===== config.mk =====
export PLATFORM = ihp-sg13g2
export DESIGN_NAME = aibcr3_dll_lock_ctrl
export DESIGN_NICKNAME = d
export VERILOG_FILES = /design/src/rtl/aibcr3_dll_lock_ctrl.sv
export SDC_FILE = /design/constraint.sdc
export NUM_CORES = 1
export LEC_CHECK = 0
export BUFFER_PORTS_ARGS = -buffer_cell sg13g2_buf_2
export CORE_MARGIN = 20
export CORE_UTILIZATION = 62
export CTS_CLUSTER_SIZE = 7
export DETAILED_ROUTE_END_ITERATION = 10
export PLACE_DENSITY = 0.93
export SLEW_MARGIN = 20
export SYNTH_ARGS = -nofsm -noshare
export SYNTH_HDL_FRONTEND = slang
export SYNTH_SLANG_ARGS = --single-unit

===== constraint.sdc =====
create_clock -name CLKIN -period 1.9 [get_ports CLKIN]
set_input_delay 0.285 -clock CLKIN [delete_from_list [all_inputs] [get_ports CLKIN]]
set_output_delay 0.285 -clock CLKIN [all_outputs]
set_load 0.05 [all_outputs]

===== src/rtl/aibcr3_dll_lock_ctrl.sv =====
// DLL lock controller: linear coarse search, fine search, then filtered +/-1 tracking
// of the 9-bit {coarse, fine} delay code, driven out as Gray codes with a change strobe.
module aibcr3_dll_lock_ctrl #(
    parameter int SETTLE_CYC = 16,
    parameter int FILT_LEN   = 4,
    parameter int COARSE_MAX = 63
) (
    input  logic       CLKIN,
    input  logic       RSTb,
    input  logic       dll_en,
    input  logic       pd_up,
    output logic [6:0] grey,
    output logic [2:0] i_gray,
    output logic       code_valid,
    output logic       dll_lock,
    output logic       lock_err
);
    localparam int SW = $clog2(SETTLE_CYC + 1);
    localparam int FW = $clog2(FILT_LEN + 1);
    localparam logic [5:0]    CMAX       = 6'(COARSE_MAX);
    localparam logic [8:0]    LIN_MAX    = {CMAX, 3'd7};
    localparam logic [SW-1:0] SETTLE_LD  = SW'(SETTLE_CYC);
    localparam logic [SW-1:0] SETTLE_ONE = SW'(1);
    localparam logic [FW-1:0] FILT_TGT   = FW'(FILT_LEN);
    localparam logic [FW-1:0] FILT_ONE   = FW'(1);

    typedef enum logic [2:0] {
        ST_IDLE   = 3'd0,
        ST_CSRCH  = 3'd1,
        ST_FSRCH  = 3'd2,
        ST_LOCKED = 3'd3,
        ST_ERR    = 3'd4
    } state_t;

    function automatic logic [6:0] gray7(input logic [6:0] b);
        return b ^ {1'b0, b[6:1]};
    endfunction

    function automatic logic [2:0] gray3(input logic [2:0] b);
        return b ^ {1'b0, b[2:1]};
    endfunction

    state_t        r_state, w_state_nxt;
    logic [8:0]    r_lin, w_lin_nxt;
    logic [SW-1:0] r_settle, w_settle_nxt;
    logic [FW-1:0] r_filt, w_filt_nxt, w_run;
    logic          r_filt_val, w_filt_val_nxt;
    logic          r_chg, w_chg;
    logic          w_reload, w_entry, w_sample;
    logic [5:0]    w_coarse;

    assign w_coarse = r_lin[8:3];
    assign w_sample = (r_settle == {SW{1'b0}});

    // Next state, next code, settle reload and tracking filter
    always_comb begin
        w_state_nxt    = r_state;
        w_lin_nxt      = r_lin;
        w_filt_nxt     = r_filt;
        w_filt_val_nxt = r_filt_val;
        w_reload       = 1'b0;
        w_entry        = 1'b0;
        w_run          = ((r_filt != {FW{1'b0}}) && (pd_up == r_filt_val)) ? (r_filt + FILT_ONE) : FILT_ONE;
        if (!dll_en) begin
            w_state_nxt    = ST_IDLE;
            w_lin_nxt      = 9'd0;
            w_filt_nxt     = {FW{1'b0}};
            w_filt_val_nxt = 1'b0;
        end else begin
            case (r_state)
                ST_IDLE: begin
                    w_state_nxt = ST_CSRCH;
                    w_lin_nxt   = 9'd0;
                    w_entry     = 1'b1;
                    w_reload    = 1'b1;
                end
                ST_CSRCH: begin
                    if (!w_sample) begin
                        w_state_nxt = r_state;
                    end else if (pd_up && (w_coarse < CMAX)) begin
                        w_lin_nxt = {w_coarse + 6'd1, 3'd0};
                        w_reload  = 1'b1;
                    end else if (pd_up) begin
                        w_state_nxt = ST_ERR;
                    end else begin
                        // Step back to the last coarse code that was still too short
                        w_state_nxt = ST_FSRCH;
                        w_reload    = 1'b1;
                        w_lin_nxt   = (w_coarse == 6'd0) ? r_lin : {w_coarse - 6'd1, 3'd0};
                    end
                end
                ST_FSRCH: begin
                    if (!w_sample) begin
                        w_state_nxt = r_state;
                    end else if (!pd_up) begin
                        w_state_nxt = ST_LOCKED;
                        w_filt_nxt  = {FW{1'b0}};
                    end else if (r_lin == LIN_MAX) begin
                        w_state_nxt = ST_ERR;
                    end else begin
                        w_lin_nxt = r_lin + 9'd1;
                        w_reload  = 1'b1;
                    end
                end
                ST_LOCKED: begin
                    if (!w_sample) begin
                        w_state_nxt = r_state;
                    end else begin
                        w_filt_val_nxt = pd_up;
                        if (w_run != FILT_TGT) begin
                            w_filt_nxt = w_run;
                        end else begin
                            w_filt_nxt = {FW{1'b0}};
                            if (pd_up && (r_lin != LIN_MAX)) begin
                                w_lin_nxt = r_lin + 9'd1;
                                w_reload  = 1'b1;
                            end else if (!pd_up && (r_lin != 9'd0)) begin
                                w_lin_nxt = r_lin - 9'd1;
                                w_reload  = 1'b1;
                            end else begin
                                w_reload = 1'b0;
                            end
                        end
                    end
                end
                ST_ERR: begin
                    w_state_nxt = ST_ERR;
                end
                default: begin
                    w_state_nxt = ST_IDLE;
                    w_lin_nxt   = 9'd0;
                end
            endcase
        end
        w_chg = w_entry || (w_lin_nxt != r_lin);
        if (!dll_en) begin
            w_settle_nxt = {SW{1'b0}};
        end else if (w_reload) begin
            w_settle_nxt = SETTLE_LD;
        end else if (w_sample) begin
            w_settle_nxt = r_settle;
        end else begin
            w_settle_nxt = r_settle - SETTLE_ONE;
        end
    end

    // State/code registers and registered outputs; code_valid trails the code change by one cycle
    always_ff @(posedge CLKIN or negedge RSTb) begin
        if (!RSTb) begin
            r_state    <= ST_IDLE;
            r_lin      <= 9'd0;
            r_settle   <= {SW{1'b0}};
            r_filt     <= {FW{1'b0}};
            r_filt_val <= 1'b0;
            r_chg      <= 1'b0;
            code_valid <= 1'b0;
            grey       <= 7'd0;
            i_gray     <= 3'd0;
            dll_lock   <= 1'b0;
            lock_err   <= 1'b0;
        end else begin
            r_state    <= w_state_nxt;
            r_lin      <= w_lin_nxt;
            r_settle   <= w_settle_nxt;
            r_filt     <= w_filt_nxt;
            r_filt_val <= w_filt_val_nxt;
            r_chg      <= w_chg;
            code_valid <= r_chg;
            grey       <= gray7({1'b0, w_lin_nxt[8:3]});
            i_gray     <= gray3(w_lin_nxt[2:0]);
            dll_lock   <= (w_state_nxt == ST_LOCKED);
            lock_err   <= (w_state_nxt == ST_ERR);
        end
    end
endmodule


===== ihp-sg13g2_excerpts/config.mk =====
# Some lines of ihp-sg13g2/config.mk
# The design's config.mk overrides what is set with ?=.
export DONT_USE_CELLS += \
sg13g2_lgcp_1 \
sg13g2_sighold \
sg13g2_slgcp_1 \
sg13g2_dfrbp_2
export IO_PLACER_V ?= Metal2
export IO_PLACER_H ?= Metal3
export CORE_MARGIN ?= 17.5
export PLACE_DENSITY ?= 0.65
export MIN_ROUTING_LAYER    ?= Metal2
export MAX_ROUTING_LAYER    ?= Metal5

===== ihp-sg13g2_excerpts/tech.lef =====
# Some lines of ihp-sg13g2/lef/sg13g2_tech.lef
LAYER Metal1
  TYPE ROUTING ;
  DIRECTION HORIZONTAL ;
  PITCH 0.42 ;
  WIDTH 0.16 ;
END Metal1
LAYER Metal2
  TYPE ROUTING ;
  DIRECTION VERTICAL ;
  PITCH 0.48 ;
  WIDTH 0.20 ;
END Metal2
LAYER Metal3
  TYPE ROUTING ;
  DIRECTION HORIZONTAL ;
  PITCH 0.42 ;
  WIDTH 0.20 ;
END Metal3
LAYER Metal4
  TYPE ROUTING ;
  DIRECTION VERTICAL ;
  PITCH 0.48 ;
  WIDTH 0.20 ;
END Metal4
LAYER Metal5
  TYPE ROUTING ;
  DIRECTION HORIZONTAL ;
  PITCH 0.42 ;
  WIDTH 0.20 ;
END Metal5
# Some lines of ihp-sg13g2/lef/sg13g2_stdcell.lef
SITE CoreSite
  CLASS CORE ;
  SIZE 0.48 BY 3.78 ;
END CoreSite

===== ihp-sg13g2_excerpts/setRC.tcl =====
# Some lines of ihp-sg13g2/setRC.tcl
# Resistance in kohm and capacitance in pF, per um of wire. Final timing uses extracted values instead.
set_layer_rc -layer Metal2 -resistance 2.53519E-03 -capacitance 1.69121E-04
set_layer_rc -layer Metal3 -resistance 1.54329E-03 -capacitance 1.82832E-04
set_layer_rc -layer Metal4 -resistance 6.31424E-04 -capacitance 1.66454E-04
set_layer_rc -layer Metal5 -resistance 6.84051E-04 -capacitance 8.57431E-05
set_wire_rc -signal -resistance 2.07259E-03 -capacitance 1.73072E-04
set_wire_rc -clock -resistance 2.48603E-03 -capacitance 1.44812E-04

===== ihp-sg13g2_excerpts/cells.lib =====
/* Excerpt of the cell library that the flow read, with its values unchanged. Cells: for some kinds
   of gate, the type with the most total area after synthesis of run 1. Some cells of the worst
   setup path after synthesis of run 1 are included. Delay tables are given for some arcs of that
   path. Of an arc's conditions, only those that set its delay on the path are kept. The other
   tables are samples, cut to their first index points. Other cells, attributes and tables are
   omitted. */
/* ihp-sg13g2/lib/sg13g2_stdcell_typ_1p20V_25C.lib */
library (sg13g2_stdcell_typ_1p20V_25C) {
  delay_model : table_lookup;
  capacitive_load_unit (1,pf);
  leakage_power_unit : "1pW";
  time_unit : "1ns";
  voltage_unit : "1V";
  input_threshold_pct_fall : 50;
  input_threshold_pct_rise : 50;
  nom_temperature : 25;
  nom_voltage : 1.2;
  output_threshold_pct_fall : 50;
  output_threshold_pct_rise : 50;
  slew_lower_threshold_pct_fall : 20;
  slew_lower_threshold_pct_rise : 20;
  slew_upper_threshold_pct_fall : 80;
  slew_upper_threshold_pct_rise : 80;
  operating_conditions (sg13g2_stdcell_typ_1p20V_25C) {
    process : 1;
    temperature : 25;
    voltage : 1.2;
  }
  lu_table_template (TIMING_DELAY_7x7ds1) {
    variable_1 : input_net_transition;
    variable_2 : total_output_net_capacitance;
  }
  power_lut_template (passive_POWER_7x1ds1) {
    variable_1 : input_transition_time;
  }
  cell (sg13g2_a21oi_1) {
    area : 9.072;
    cell_leakage_power : 114.477;
    pin (Y) {
      direction : "output";
      function : "!((A1*A2)+B1)";
    }
    pin (A1) {
      direction : "input";
      capacitance : 0.00301392;
      rise_capacitance : 0.00298592;
      fall_capacitance : 0.00304192;
    }
    pin (A2) {
      direction : "input";
      capacitance : 0.00304949;
      rise_capacitance : 0.00309582;
      fall_capacitance : 0.00300316;
    }
    pin (B1) {
      direction : "input";
      capacitance : 0.00287829;
      rise_capacitance : 0.0029488;
      fall_capacitance : 0.00280779;
    }
  }
  cell (sg13g2_a221oi_1) {
    area : 14.5152;
    pin (Y) {
      direction : "output";
      function : "!((A1*A2)+(B1*B2)+C1)";
      timing () {
        related_pin : "A1";
        timing_sense : negative_unate;
        timing_type : combinational;
        when : "(A2 * B1 * !B2 * !C1)";
        cell_rise (TIMING_DELAY_7x7ds1) {
          index_1 ("0.0186, 0.0966, 0.174, 0.3294, 0.6408, 1.263, 2.5074");
          index_2 ("0.001, 0.0234, 0.039, 0.0648, 0.108, 0.18, 0.3");
          values ( \
            "0.10679, 0.30735, 0.444921, 0.671691, 1.05128, 1.68375, 2.7378", \
            "0.135137, 0.3378, 0.475713, 0.703604, 1.08316, 1.71695, 2.77014", \
            "0.154811, 0.360753, 0.498959, 0.72667, 1.1073, 1.73988, 2.79421", \
            "0.183059, 0.401952, 0.541986, 0.770378, 1.15091, 1.784, 2.83895", \
            "0.219355, 0.471195, 0.61993, 0.854234, 1.2376, 1.87153, 2.92674", \
            "0.256057, 0.574737, 0.74316, 0.998888, 1.39894, 2.04265, 3.09675", \
            "0.29415, 0.717137, 0.92849, 1.22462, 1.67253, 2.3567, 3.43885" \
          );
        }
      }
    }
    pin (A1) {
      direction : "input";
      capacitance : 0.00296655;
      rise_capacitance : 0.00294125;
      fall_capacitance : 0.00299185;
    }
    pin (A2) {
      direction : "input";
      capacitance : 0.00300247;
      rise_capacitance : 0.00305076;
      fall_capacitance : 0.00295419;
    }
    pin (B1) {
      direction : "input";
      capacitance : 0.00292453;
      rise_capacitance : 0.00291621;
      fall_capacitance : 0.00293285;
    }
    pin (B2) {
      direction : "input";
      capacitance : 0.00302059;
      rise_capacitance : 0.00308525;
      fall_capacitance : 0.00295594;
    }
    pin (C1) {
      direction : "input";
      capacitance : 0.0028559;
      rise_capacitance : 0.00293337;
      fall_capacitance : 0.00277843;
    }
  }
  cell (sg13g2_dfrbpq_1) {
    area : 48.9888;
    cell_leakage_power : 510.516;
    pin (Q) {
      direction : "output";
      function : "IQ";
    }
    pin (CLK) {
      direction : "input";
      capacitance : 0.00276968;
      rise_capacitance : 0.00296935;
      fall_capacitance : 0.00253673;
      internal_power () {
        rise_power (passive_POWER_7x1ds1) {
          index_1 ("0.0186, 0.0966");
          values ( \
            "0.0110468, 0.0106605" \
          );
        }
      }
    }
    pin (D) {
      direction : "input";
      capacitance : 0.00141962;
      rise_capacitance : 0.00140953;
      fall_capacitance : 0.00142972;
    }
    pin (RESET_B) {
      direction : "input";
      capacitance : 0.00508666;
      rise_capacitance : 0.00509659;
      fall_capacitance : 0.00507838;
    }
    ff (IQ,IQN) {
      clear : "RESET_B'";
      clocked_on : "CLK";
      next_state : "D";
    }
  }
  cell (sg13g2_nand2_1) {
    area : 7.2576;
    cell_leakage_power : 81.2456;
    pin (Y) {
      direction : "output";
      function : "!(A*B)";
    }
    pin (A) {
      direction : "input";
      capacitance : 0.00288593;
      rise_capacitance : 0.00292764;
      fall_capacitance : 0.00284422;
    }
    pin (B) {
      direction : "input";
      capacitance : 0.00297812;
      rise_capacitance : 0.00309603;
      fall_capacitance : 0.0028602;
    }
  }
  cell (sg13g2_nand4_1) {
    area : 10.8864;
    pin (Y) {
      direction : "output";
      function : "!(A*B*C*D)";
      timing () {
        related_pin : "D";
        timing_sense : negative_unate;
        timing_type : combinational;
        cell_fall (TIMING_DELAY_7x7ds1) {
          index_1 ("0.0186, 0.0966, 0.174, 0.3294, 0.6408, 1.263, 2.5074");
          index_2 ("0.001, 0.0234, 0.039, 0.0648, 0.108, 0.18, 0.3");
          values ( \
            "0.0829563, 0.26089, 0.383439, 0.585524, 0.924268, 1.4886, 2.429", \
            "0.108794, 0.289985, 0.412895, 0.615797, 0.954387, 1.51909, 2.45905", \
            "0.1265, 0.313436, 0.436884, 0.639755, 0.978807, 1.54337, 2.48389", \
            "0.15249, 0.354015, 0.480567, 0.684932, 1.02435, 1.58912, 2.53059", \
            "0.187634, 0.422377, 0.557601, 0.77073, 1.11463, 1.68012, 2.62139", \
            "0.228723, 0.531543, 0.685669, 0.918641, 1.28188, 1.86062, 2.80524", \
            "0.284925, 0.693449, 0.885356, 1.15815, 1.56272, 2.18255, 3.1595" \
          );
        }
      }
    }
    pin (A) {
      direction : "input";
      capacitance : 0.00287103;
      rise_capacitance : 0.00290247;
      fall_capacitance : 0.00283958;
    }
    pin (B) {
      direction : "input";
      capacitance : 0.00301034;
      rise_capacitance : 0.00310698;
      fall_capacitance : 0.00291369;
    }
    pin (C) {
      direction : "input";
      capacitance : 0.00302907;
      rise_capacitance : 0.00313842;
      fall_capacitance : 0.00291972;
    }
    pin (D) {
      direction : "input";
      capacitance : 0.00299934;
      rise_capacitance : 0.00312127;
      fall_capacitance : 0.00287742;
    }
  }
  cell (sg13g2_nor2b_2) {
    area : 12.7008;
    pin (Y) {
      direction : "output";
      function : "!(A+!B_N)";
      timing () {
        related_pin : "A";
        timing_sense : negative_unate;
        timing_type : combinational;
        cell_rise (TIMING_DELAY_7x7ds1) {
          index_1 ("0.0186, 0.0966, 0.174, 0.3294, 0.6408, 1.263, 2.5074");
          index_2 ("0.001, 0.0468, 0.078, 0.1296, 0.216, 0.36, 0.6");
          values ( \
            "0.0307219, 0.166918, 0.257092, 0.405377, 0.653767, 1.06762, 1.75655", \
            "0.0513053, 0.202243, 0.292557, 0.441398, 0.690123, 1.10406, 1.79484", \
            "0.0617032, 0.235822, 0.327424, 0.476224, 0.724669, 1.13937, 1.82792", \
            "0.0761514, 0.293664, 0.394833, 0.548381, 0.797729, 1.21153, 1.90119", \
            "0.0947806, 0.380969, 0.505954, 0.681406, 0.944173, 1.36145, 2.05083", \
            "0.118572, 0.500238, 0.662401, 0.883606, 1.19224, 1.64553, 2.34493", \
            "0.148311, 0.654464, 0.874507, 1.16672, 1.56439, 2.11179, 2.89584" \
          );
        }
      }
    }
    pin (A) {
      direction : "input";
      capacitance : 0.00567165;
      rise_capacitance : 0.00582798;
      fall_capacitance : 0.00551533;
    }
    pin (B_N) {
      direction : "input";
      capacitance : 0.00268047;
      rise_capacitance : 0.00272502;
      fall_capacitance : 0.00263592;
    }
  }
  cell (sg13g2_nor3_1) {
    area : 9.072;
    cell_leakage_power : 95.0841;
    pin (Y) {
      direction : "output";
      function : "!(A+B+C)";
    }
    pin (A) {
      direction : "input";
      capacitance : 0.00301098;
      rise_capacitance : 0.00297013;
      fall_capacitance : 0.00305182;
    }
    pin (B) {
      direction : "input";
      capacitance : 0.00302226;
      rise_capacitance : 0.00301265;
      fall_capacitance : 0.00303188;
    }
    pin (C) {
      direction : "input";
      capacitance : 0.00289876;
      rise_capacitance : 0.00297618;
      fall_capacitance : 0.00282134;
    }
  }
  cell (sg13g2_o21ai_1) {
    area : 9.072;
    cell_leakage_power : 126.64;
    pin (Y) {
      direction : "output";
      function : "!((A1+A2)*B1)";
    }
    pin (A1) {
      direction : "input";
      capacitance : 0.00337155;
      rise_capacitance : 0.00346418;
      fall_capacitance : 0.00327892;
    }
    pin (A2) {
      direction : "input";
      capacitance : 0.0033406;
      rise_capacitance : 0.00352754;
      fall_capacitance : 0.00315366;
    }
    pin (B1) {
      direction : "input";
      capacitance : 0.00320963;
      rise_capacitance : 0.00329962;
      fall_capacitance : 0.00311964;
    }
  }
}

# Yosys cells after proc, flatten, opt, wreduce, memory -nomap -nowiden
# Cells that the tools add are included.
# totals
ff_bits	34
latch_bits	0
mem_bits_rw	0
romBits	0
input_bits	4
wordCells	99
mem_count	0
# classes
addsub	6
n_mul	0
div_mod_pow	0
order_cmp	1
eq_ne	18
shifts	0
n_mux	48
bitwise	2
n_reduce_logical	13
# op_table
op	n
2-to-1 mux 9 bit	12
2-to-1 mux 3 bit	13
one-hot mux 9 bit (4 select lines)	1
2-to-1 mux 1 bit	16
2-to-1 mux 5 bit	3
!= test 3 bit (second input constant)	5
one-hot mux 3 bit (5 select lines)	1
adder 9 x 1 -> 9 bit (second input constant)	1
equality test 3 x 2 -> 1 bit (second input constant)	3
equality test 9 bit (second input constant)	1
!= test 9 bit	1
!= test 9 bit (second input constant)	1
nonzero test 9 bit	1
subtractor 9 x 1 -> 9 bit (second input constant)	1
adder 6 x 1 -> 6 bit (second input constant)	1
equality test 3 bit (second input constant)	2
logical NOT 6 bit	1
< comparator 6 bit (second input constant)	1
one-hot mux 3 bit (2 select lines)	1
subtractor 6 x 1 -> 6 bit (second input constant)	1
XOR 6 x 5 -> 6 bit	1
logical NOT 5 bit	1
subtractor 5 x 1 -> 5 bit (second input constant)	1
logical AND 1 bit	4
13 further kinds	14

# Depth between registers and ports, before layout
# Gate-level depths: netlist of run 1.
# depth
ltp_word	10
ltp_mapped	10
ltp_nobuf	8

# Worst setup path before layout of run 1
# Ideal clock, no wire load.
# synth_path
kind	reg-to-reg
start	register lock_err (netlist name)
end	register r_chg
setup_ps	124
t_arrival_ps	1443
required_ps	1776
path_slack_ps	333
path_stages_with_launch	10
synth_period_minus_slack_ps	1567
path_cell_list	dfrbpq_1 buf_2 nor2b_2 nand2_1 a21o_2 nand3_1 a21oi_1 a221oi_1 nand4_1 or4_1
# synth_rtl
element	line_no	text
end signal, assigned	167	r_chg <= w_chg;
end, declared	48	logic r_chg, w_chg;

# Worst setup path after layout of run 1
# layout_path
start	register r_lin[1]
end	register r_chg
# layout_between
elab_chain_cells	10
word_cells_on_any_way	22
classes_between	2 x add/sub; 3 x eq/ne; 13 x mux; 4 x reduce/logical
# layout_rtl
element	line_no	text
start, declared	44	logic [8:0] r_lin, w_lin_nxt;
start signal, assigned	163	r_lin <= w_lin_nxt;
branches (longest 8 deep; another with subtractor 9 x 1 -> 9 bit)	--	
!= test 9 bit (*)	135	w_chg = w_entry || (w_lin_nxt != r_lin);
logical OR 1 bit (*)	135	
net w_chg	48	
# Mark *: on every way through the listed nets, which the timed path passes.
# A chain may end at the register's enable or synchronous reset.

# Cells and area after synthesis of run 1, for the excerpt's cell types
# synth_cells_by_type
lib_cell	n	total_area_um2
dfrbpq_1	31	1518.7
o21ai_1	51	462.7
a21oi_1	33	299.4
nor3_1	25	226.8
nand2_1	30	217.7
nand4_1	11	119.8
a221oi_1	4	58.1
nor2b_2	1	12.7
types not in the excerpt (27)	209	2073.4
all cells	395	4989.2

# Worst setup path after synthesis of run 1, arc by arc
# Ideal clock, no wire load.
# synth_launch
kind	reg-to-reg
launch_clk_at_ns	0.0000
# synth_arcs
lib_cell	pins	edge_in_out	in_slew_ns	fanout	output_load_pF	cell_delay_ns	out_arrival_ns
dfrbpq_1	CLK to Q	rise to fall	0.0000	4	0.0576	0.2760	0.2760
buf_2	A to X	fall to fall	0.1806	10	0.0319	0.1664	0.4424
nor2b_2	A to Y	fall to rise	0.0643	6	0.0195	0.1012	0.5436
nand2_1	B to Y	rise to fall	0.1029	6	0.0169	0.1365	0.6801
a21o_2	A2 to X	fall to fall	0.1110	4	0.0119	0.1808	0.8609
nand3_1	A to Y	fall to rise	0.0446	1	0.0031	0.0401	0.9010
a21oi_1	A2 to Y	rise to fall	0.0389	2	0.0062	0.0734	0.9744
a221oi_1	A1 to Y	fall to rise	0.0650	1	0.0031	0.1428	1.1172
nand4_1	D to Y	rise to fall	0.1089	1	0.0025	0.1235	1.2407
or4_1	B to X	fall to fall	0.0757	1	0.0014	0.2024	1.4431
# synth_path_end
t_arrival_ns	1.4431
required_ns	1.7761
path_slack_ns	0.3330

==> results of run 1 <==
[sequential cells by signal, summed over array words and instances, names as in the netlist]
register    flops
r_filt_val      1
r_settle        5
r_state         2
dll_lock        1
i_gray          2
lock_err        1
r_chg           1
r_lin           8
r_filt          3
grey            6
code_valid      1
[placed cells by master (no fill, tap or decap), drive strengths merged, types with 6 or more instances in the layout]
master  netlist  layout
buf          30      75
o21ai        51      51
a21oi        33      33
nor2         32      32
dfrbpq       31      31
nand2        30      30
nor3         29      29
nand3        21      21
inv          18      19
and2         16      16
nor4         15      15
nand4        11      11
a22oi        11      11
nand2b        7       7
xnor2         7       7
or4           6       6
nor2b         6       6
[metrics by stage]
stage                     hold WS, ps  instance area (um^2)  setup WS, ps
after floorplan                 183.6                  4990         333.0
after global placement          207.5                  5244         154.7
after detailed placement        208.8                  5244         131.2
after CTS                       224.4                  5380         127.1
after global routing            224.0                  5394         27.87
final                           219.4                  5394         141.3
[worst min-delay path by stage]
stage	from	to	slack [ps]	cells past startpoint
2_1_floorplan	r_chg	code_valid	180	0
5_1_grt	r_chg	code_valid	220	0
4_1_cts	r_chg	code_valid	220	0
6_report	r_chg	code_valid	220	0
3_3_place_gp	r_chg	code_valid	210	0
3_5_place_dp	r_chg	code_valid	210	0
[worst register-to-register path: stages, from the launching register on]
cell	delay [ps]
dfrbpq_1	280
nand3_1	280
nor3_2	200
buf_1	160
a21oi_1	130
a22oi_1	150
nor3_1	70
nor3_1	120
nand3_1	100
or4_1	160
[cell type report]
cell class / instances / area share
tie cells: 1 / 0.001345
repair buffers: 66 / 0.09923
flip-flops and latches: 31 / 0.2815
clock inverters: 1 / 0.001009
inverters: 18 / 0.01816
multi-input cells: 315 / 0.5745
clock buffers: 9 / 0.02422
[power by group through the flow]
stage	sequential [W]	combinational [W]	clock [W]
after floorplan	0.00111	0.000579	0
after global placement	0.00108	0.000820	0
after detailed placement	0.00108	0.000841	0
after CTS	0.00108	0.000850	0.000331
after global routing	0.00108	0.000938	0.000353
final	0.00108	0.000872	0.000325
[cells by family after synthesis]
family                    share of synthesized area
AOI/OAI and AO/OA                            0.2014
DFF                                          0.3044
and+or+nand+nor                              0.3768
muxes                                       0.01091
other                                      0.001455
buffers and inverters                       0.07310
xor gates and xnor gates                    0.03200
[routing by layer]
metal / global-route usage / vias up / routed length (um)
Metal4: 0.007198 / 21 / 1538
Metal2: 0.2539 / 1439 / 5259
Metal1: - / 1535 / -
Metal3: 0.1400 / 285 / 4976
Metal5: 0.001673 / - / 152
==> results.md, run 1 <==
- RSZ-0062 raised after global routing: no
- PortBufs: 15
- Area share of the largest cell type after synthesis: 0.3044
- Post-CTS sizing: 0
- Power per Cell Area: about 420 nW/um^2
- Combinational power share: 0.384
- Fillers: around 380
- Post-Syn Nets: about 400
- Critical path class: flip-flop to flip-flop
- Post-CTS Hold Buffers: 0
- Slew HR: 0.8580
- Critical path fanouts, max: 7
- Layout area overhead: 8.109%
- Flop pwr share: 0.473
- Die Y: roughly 130 um
- Crit path buf inv count: 1
- Syn_area_per_cell: 12.63 um^2
- CTS H-tree depth: 3
- Post-synth cell types: 35
- Initial DRC count: 309
- Final Instance Count excl. Fillers: about 440
- Pint: approximately 0.0015 W
- Crit path launch: r_lin[1]
- Final Setup Violations: 0
- Crit. End Element: flip-flop
- Total number of vias: between 3000 and 4000
- Clock network power share: 0.143
- Root Buffer: buf_4
- Largest net degree at the start of global routing: 9
- Worst setup SP type: flip-flop
- Inst Count DP: 430
- Count leader, synth: o21ai_1
- Clk pin slew, worst setup/hold paths: ~40 ps
- RR Endpoint: r_chg
- GRT Total Usage: 0.09671
- HPWL after DPL: around 9400 um
- Crit path max-delay family: simple AND/OR/NAND/NOR gates
- Remaining Overflow, GRT: 0
- Worst setup endpoint: r_chg
- Initial antenna violation count: 0
- Worst Skew: around 8.3 ps
- Cells along the critical path: nand3_1 -> nor3_2 -> buf_1 -> a21oi_1 -> a22oi_1 -> nor3_1 -> nor3_1 -> nand3_1 -> or4_1
- FF-to-FF path depth: 9
- Sw Share: 0.3510
- Synth Warn #: 1
- Area taken by multi-input logic gates: between 3000 and 4000 um^2
- Worst path arrival time: between 1500 and 2000 ps
- Final Util: 0.6950
- Pre-Repair DR Iteration Count: 4
- Starting Density: 0.6428
- Worst endpoint required time: between 2000 and 2500 ps
- Tcrit/Tclk final: 0.9256
- FF+latch area: 1519 um^2
- Total power: between 0.002 and 0.0025 W
- Synthesized flop and latch total: 31
- Die area: roughly 17000 um^2
- Most common flop cell mapped by yosys: dfrbpq_1
- Maximum VDD drop: about 5500 uV
- Cell count after synthesis: between 300 and 400
- First-pass GRT wire length: between 15000 and 20000 um
- Vias in the first global route: about 2900
- NumNets Final: roughly 450
- TNS Setup: 0 ps
- I/O pins: 17
- Die X: roughly 130 um
- Placement row count: 23
- Crit-path slowest cell: dfrbpq_1
- Pins over their fanout limit: 0
- Routed WL: 11930 um
- Routability Congestion: a little over 0.6
- Slew @ Worst Pin: 355.9 ps
- Synth area leader: dfrbpq_1
- DRC viols: 0
- Leakage Power: 173.8 nW
- Crit path depth: 9
- Hold crit path type: flip-flop to flip-flop
- Sw power: ~0.00080 W
- CTS tree: done
- Fmax: 568.6 MHz
- Clock latency on the worst-skew pair: 230 ps
- Critical R2R Launch: r_lin[1]
- R2R Setup Slk: 140 ps
- DRT antenna net count: 0
- TritonCTS Buffers: 9
- Via density: roughly 7.4
- TritonCTS Sinks: 31
- Hold Vio Cnt, Final: 0
- Synth top cells by count: o21ai_1 (51), a21oi_1 (33), dfrbpq_1 (31), nor2_1 (31), nand2_1 (30)
- Core area: 7762 um^2
- Antenna diode instance count: 0
- Drt wl/cell: 27.05 um
- Number of well taps: 0
- Clk buf depth: 2
- Seq/Total Area, Yosys: 0.3044
- Max Cap Viol: 0
- Period minus WS final: 1759 ps
- Ranking of synthesized cells by area: dfrbpq_1 (30%), o21ai_1 (9.3%), a21oi_1 (6.0%)
- Share of layout cells above drive strength 1: 0.08617
- Setup Buffers After CTS: 0
- Fin. max-slew vios: 0
- Status: finished, final reports clean
- Synthesized area: ~5000 um^2
- Slowest stage delay, CP: 280 ps
No activity file was read; power rests on OpenSTA's default activity.
==> run 2, diff against run 1 <==
CORE_ASPECT_RATIO = 2   (was not set)
PLACE_DENSITY = 0.88   (was 0.93)
==> run 2 against run 1 <==
Net effect:
- utilization increased by 2.1 points
- largest cell class unchanged
- highest routed layer unchanged
- sequential power is essentially flat
- first-iteration DRC count increased by 16%
- die area grew 2.6%
- clock power about the same
- via count increased by 2.6%
- critical endpoint is now grey[0]
- clock-buffer cell count unchanged
==> results.md, run 2 (synthesized netlist as in run 1, its figures left out) <==
- Number of well taps: 0 (unchanged)
- Fmax: 549.9 MHz (-3.3%)
- NumNets Final: 451 (+1.1%)
- Hold Vio Cnt, Final: 0 (unchanged)
- RSZ-0062 raised after global routing: no
- Post-CTS Hold Buffers: 0 (unchanged)
- Cells along the critical path: nand3b_1 -> buf_1 -> or4_1 -> a22oi_1 -> buf_1 -> a21o_1 -> nand4_1 -> xnor2_1 -> nor2_1
- Tcrit/Tclk final: 0.9572 (+0.03156)
- PortBufs: 15 (unchanged)
- Slew HR: 0.8688 (+0.01074)
- Clk pin slew, worst setup/hold paths: 40 ps (about the same)
- Total number of vias: 3364 (+2.6%)
- Via density: 7.543 (+1.4%)
- Worst endpoint required time: 2000 ps (about the same)
- Pre-Repair DR Iteration Count: 5 (+1)
- Initial DRC count: 358 (+16%)
- Regs by FF count: r_lin (8), grey (6), r_settle (5)
- Final Setup Violations: 0 (unchanged)
- GRT Total Usage: 0.1075 (+0.01077)
- Worst setup SP type: flip-flop
- Routability Congestion: 0.6356 (+4.6%)
- Worst Skew: 5.241 ps (-3.087 ps)
- Root Buffer: buf_4
- Share of layout cells above drive strength 1: 0.09641 (+0.01024)
- First-pass GRT wire length: 20220 um (+8.4%)
- Slowest stage delay, CP: 260 ps (-20 ps)
- Placed cell areas: 5293 um^2 (+0.93%)
- Critical path class: flip-flop to flip-flop
- Die area: 17260 um^2 (+2.6%)
- Hold crit path type: flip-flop to flip-flop
- Worst path arrival time: 1920 ps (+50 ps)
- HPWL after DPL: 10690 um (+14%)
- TNS Setup: 0 ps (unchanged)
- Commonest non-fill, non-tap cells in the layout: o21ai_1 (51), buf_1 (47), a21oi_1 (33)
- Fin. max-slew vios: 0 (unchanged)
- Remaining Overflow, GRT: 0 (unchanged)
- Max Cap Viol: 0 (unchanged)
- Maximum VDD drop: 7154 uV (+30%)
- Most common cell after layout, fill and taps aside: o21ai_1
- TritonCTS Buffers: 9 (unchanged)
- TritonCTS Sinks: 31 (unchanged)
- I/O pins: 17 (unchanged)
- Crit-path slowest cell: or4_1
- Routed WL: 13150 um (+10%)
- Worst path most repeated cell: buf_1
- Crit. End Element: flip-flop
- Fillers: 431 (+14%)
- Clk buf depth: 2 (unchanged)
- Slew @ Worst Pin: 329.0 ps (-26.92 ps)
- Power per Cell Area: 424.4 nW/um^2 (+0.74%)
- Core area: 7606 um^2 (-2.0%)
- Antenna diode instance count: 0 (unchanged)
- Drt wl/cell: 29.48 um (+9.0%)
- Leakage Power: 149.5 nW (-14%)
- Period minus WS final: 1819 ps (+59.97 ps)
- Layout area overhead: 9.164%
- Pins over their fanout limit: 0 (unchanged)
- Largest Register: r_lin
- Die X: 103.4 um (-20%)
- Status: finished, final reports clean
- Starting Density: 0.6560 (+0.01319)
- DRC viols: 0 (unchanged)
- Crit path max-delay family: simple AND/OR/NAND/NOR gates
- Placement row count: 32 (+39%)
- CTS tree: done
- Clock latency on the worst-skew pair: 220 ps (about the same)
- Design Area, Final: 5447 um^2 (+0.98%)
- Die Y: 166.9 um (+29%)
- Vias in the first global route: 3120 (+7.0%)
- Largest net degree at the start of global routing: 9 (unchanged)
- Largest register FFs: 8 (unchanged)
- Critical path fanouts, max: 6 (-1)
- DRT antenna net count: 0 (unchanged)
- Crit path buf inv count: 2 (+1)
- CTS H-tree depth: 3 (unchanged)
- Initial antenna violation count: 0 (unchanged)
## run 2: cell types whose count changed in the layout (fill, tap and decap cells not counted), sizes merged
cell	before	now
buf	75	80
## run 2: metrics by stage
step / hold slack (ps) / std cells / setup WS [ps] / util / power (W)
floorplan: 183.6 / 395 / 333.0 / - / 0.001689
global route: 205.4 / 446 / 11.37 / 0.7161 / 0.002415
CTS: 205.5 / 444 / 135.7 / 0.7137 / 0.002280
global placement: 195.7 / 434 / 85.61 / 0.6958 / 0.001937
finish: 213.0 / 446 / 81.36 / 0.7161 / 0.002312
detailed placement: 194.1 / 434 / 32.96 / 0.6958 / 0.001956
## run 2: timing repair
item                       4_1_cts  5_1_grt
resized for setup                0        2
setup buffers                    0        2
setup endpoints to repair        0        4
## run 2: where the power goes
part	internal, W	switching (W)
Clock	0.000174	0.000150
Combinational	0.000295	0.000617
Sequential	0.00102	0.0000554
## run 2: layout make-up
class / instances / area (um^2) / share of cell area
clock buffers: 9 / 130.6 / 0.02398
clock inverters: 1 / 5.443 / 0.0009993
inverters: 18 / 97.98 / 0.01799
multi-input cells: 315 / 3099 / 0.5690
flip-flops and latches: 31 / 1519 / 0.2788
tie cells: 1 / 7.258 / 0.001332
repair buffers: 71 / 587.9 / 0.1079
## run 2: layer usage
| layer | vias up | share of wire | wire length [um] | global-route usage |
|---|---|---|---|---|
| Metal2 | 1473 | 0.46 | 6106 | 0.2974 |
| Metal5 | - | 0.0039 | 51 | 0 |
| Metal3 | 324 | 0.30 | 3970 | 0.1084 |
| Metal4 | 21 | 0.23 | 3018 | 0.05681 |
| Metal1 | 1546 | - | - | - |
## run 2: path summary, 6_finish.rpt
kind,slack (ps),depth (start not counted),start,endpoint
max,80,9,r_filt[0],grey[0]
min,210,0,r_chg,code_valid
max reg2reg,80,9,r_filt[0],grey[0]
min reg2reg,210,0,r_chg,code_valid
max in group asynchronous,1130,3,RSTb,r_filt[1]
min in group asynchronous,260,1,RSTb,grey[0]
==> run 3, diff against run 2 <==
CORE_UTILIZATION = 60   (was 62)
PLACE_DENSITY = 0.86   (was 0.88)
clock period = 1.7 ns   (was 1.9 ns; I/O delays follow)
==> run 3 against run 2 <==
Net effect:
- final cell count up 13%
- clock skew up 5.6 ps
- combinational power up 38%
- die area up 2.3%
- first-iteration DRC count up 30%
- fmax up 8.6%
- utilization up 4.0 points
- sequential cell count unchanged
- routed wire length up 9.4%
==> results.md, run 3 (synthesized netlist as in run 1, its figures left out) <==
- Status: finished, final reports clean
- Largest register FFs: 8 (unchanged)
- Routability Congestion: 0.5234 (-18%)
- Crit. End Element: flip-flop
- Sw Share: 0.3604 (+0.004815)
- Hold crit path type: flip-flop to flip-flop
- Fillers: 393 (-8.8%)
- NumNets Final: 511 (+13%)
- DRT antenna net count: 0 (unchanged)
- Routed WL: 14380 um (+9.4%)
- CTS H-tree depth: 3 (unchanged)
- Hold Vio Cnt, Final: 0 (unchanged)
- Clock network power share: 0.133 (-0.007)
- Total number of vias: 3706 (+10%)
- First-pass GRT wire length: 21300 um (+5.3%)
- PortBufs: 15 (unchanged)
- Die area: 17650 um^2 (+2.3%)
- Largest net degree at the start of global routing: 9 (unchanged)
- Antenna diode instance count: 0 (unchanged)
- Regs by FF count: r_lin (8), grey (6), r_settle (5)
- Combinational power share: 0.446 (+0.051)
- Final Util: 0.7562 (+0.04009)
- Die X: 104.5 um (+1.0%)
- Root Buffer: buf_4
- RSZ-0062 raised after global routing: yes
- Pint: 0.001802 W (+21%)
- Via density: 7.324 (-2.9%)
- Drt wl/cell: 28.42 um (-3.6%)
- Die Y: 169.0 um (+1.3%)
- Slew @ Worst Pin: 275.4 ps (-53.60 ps)
- Critical path class: flip-flop to flip-flop
- Metal3 WL post-DR: 4151 um (+4.6%)
- Core area: 8023 um^2 (+5.5%)
- Worst endpoint required time: 1810 ps (-190 ps)
- Number of well taps: 0 (unchanged)
- Fmax: 597.3 MHz (+8.6%)
- Max layer used: Metal5
- Design Area, Final: 6067 um^2 (+11%)
- Tcrit/Tclk final: 0.9848 (+0.02761)
- Power per Cell Area: 464.3 nW/um^2 (+9.4%)
- Share of layout cells above drive strength 1: 0.1522 (+0.05576)
- Vias in the first global route: 3162 (+1.3%)
- Placed cell areas: 5704 um^2 (+7.8%)
- Leakage Power: 153.7 nW (+2.8%)
- Clk pin slew, worst setup/hold paths: 40 ps (about the same)
- Placement row count: 33 (+3.1%)
- Flop pwr share: 0.422 (-0.043)
- Fin. max-slew vios: 0 (unchanged)
- Most common cell after layout, fill and taps aside: buf_1
- Worst path arrival time: 1790 ps (-130 ps)
- I/O pins: 17 (unchanged)
- Worst Skew: 10.87 ps (+5.626 ps)
- Commonest non-fill, non-tap cells in the layout: buf_1 (88), o21ai_1 (51), a21oi_1 (32), buf_2 (32)
- Initial DRC count: 466 (+30%)
- Clk buf depth: 2 (unchanged)
- Worst setup SP type: flip-flop
- Critical path fanouts, max: 8 (+2)
- CTS tree: done
- Post-CTS Hold Buffers: 0 (unchanged)
- Clock latency on the worst-skew pair: 230 ps (about the same)
- Slew HR: 0.8902 (+0.02138)
- Period minus WS final: 1674 ps (-144.5 ps)
- Remaining Overflow, GRT: 0 (unchanged)
- Total power: 0.002817 W (+22%)
- Pins over their fanout limit: 0 (unchanged)
- Inst Count DP: 483 (+11%)
- Maximum VDD drop: 6126 uV (-14%)
- Max Cap Viol: 0 (unchanged)
- Final Setup Violations: 0 (unchanged)
- HPWL after DPL: 11510 um (+7.7%)
- Layout area overhead: 21.60%
- Starting Density: 0.6219 (-0.03412)
- Largest Register: r_lin
- DRC viols: 0 (unchanged)
- Pre-Repair DR Iteration Count: 5 (unchanged)
- TritonCTS Buffers: 9 (unchanged)
- Sw power: 0.001015 W (+24%)
- Final Instance Count excl. Fillers: 506 (+13%)
- Initial antenna violation count: 0 (unchanged)
- DRT Metal2 WL: 6459 um (+5.8%)
- Routed wl Metal4: 3757 um (+24%)
- TritonCTS Sinks: 31 (unchanged)
- GRT Total Usage: 0.1137 (+0.006195)
run 3: cell type report:
class,count,area (um^2),share of cell area
Sequential cell,31,1531,0.2524
Multi-Input combinational cell,315,3150,0.5191
Tie cell,1,7.258,0.001196
Inverter,18,99.79,0.01645
Timing Repair Buffer,131,1143,0.1884
Clock buffer,9,130.6,0.02153
Clock inverter,1,5.443,0.0008971
run 3: worst max-delay path: stages, from the launching register on:
cell,delay (ps)
dfrbpq_1,200
buf_2,140
and3_1,160
a21oi_2,90
buf_1,100
a21o_1,120
a22oi_1,80
or3_1,110
and4_1,170
nand4_1,150
or4_1,230
run 3: metrics by stage:
step / hold slack, ps / setup slack [ps] / setup TNS (ps)
6_report: 208.2 / 25.86 / 0
5_1_grt: 208.9 / -27.00 / -57.69
4_1_cts: 204.5 / 38.17 / 0
3_5_place_dp: 186.3 / -65.14 / -147.0
3_3_place_gp: 186.1 / -69.17 / -72.64
2_1_floorplan: 183.6 / 133.0 / 0
run 3: per-layer routing:
metal,vias to the layer above,GRT usage
Metal1,1667,-
Metal5,-,0
Metal3,442,0.1079
Metal4,6,0.06233
Metal2,1591,0.3228
run 3: repair_timing:
action                                  CTS  global route
pin swaps                                 1            16
setup buffers                             2            11
endpoints found under the setup margin    4            14
resized for setup                         1            22
cloned                                    0             0
run 3: power by group through the flow:
stage	clock [W]	combinational, W	sequential (W)
floorplan	0	0.000647	0.00124
global placement	0	0.00106	0.00119
detailed placement	0	0.00109	0.00120
CTS	0.000378	0.00111	0.00119
global route	0.000408	0.00133	0.00120
finish	0.000374	0.00126	0.00119
run 3: worst paths after layout:
kind | from | end | slack [ps] | depth (start not counted)
min reg2reg | r_chg | code_valid | 210 | 0
max in group asynchronous | RSTb | r_lin[5] | 1020 | 3
min | r_chg | code_valid | 210 | 0
min in group asynchronous | RSTb | r_settle[3] | 280 | 1
max | r_lin[4] | r_chg | 30 | 10
max reg2reg | r_lin[4] | r_chg | 30 | 10
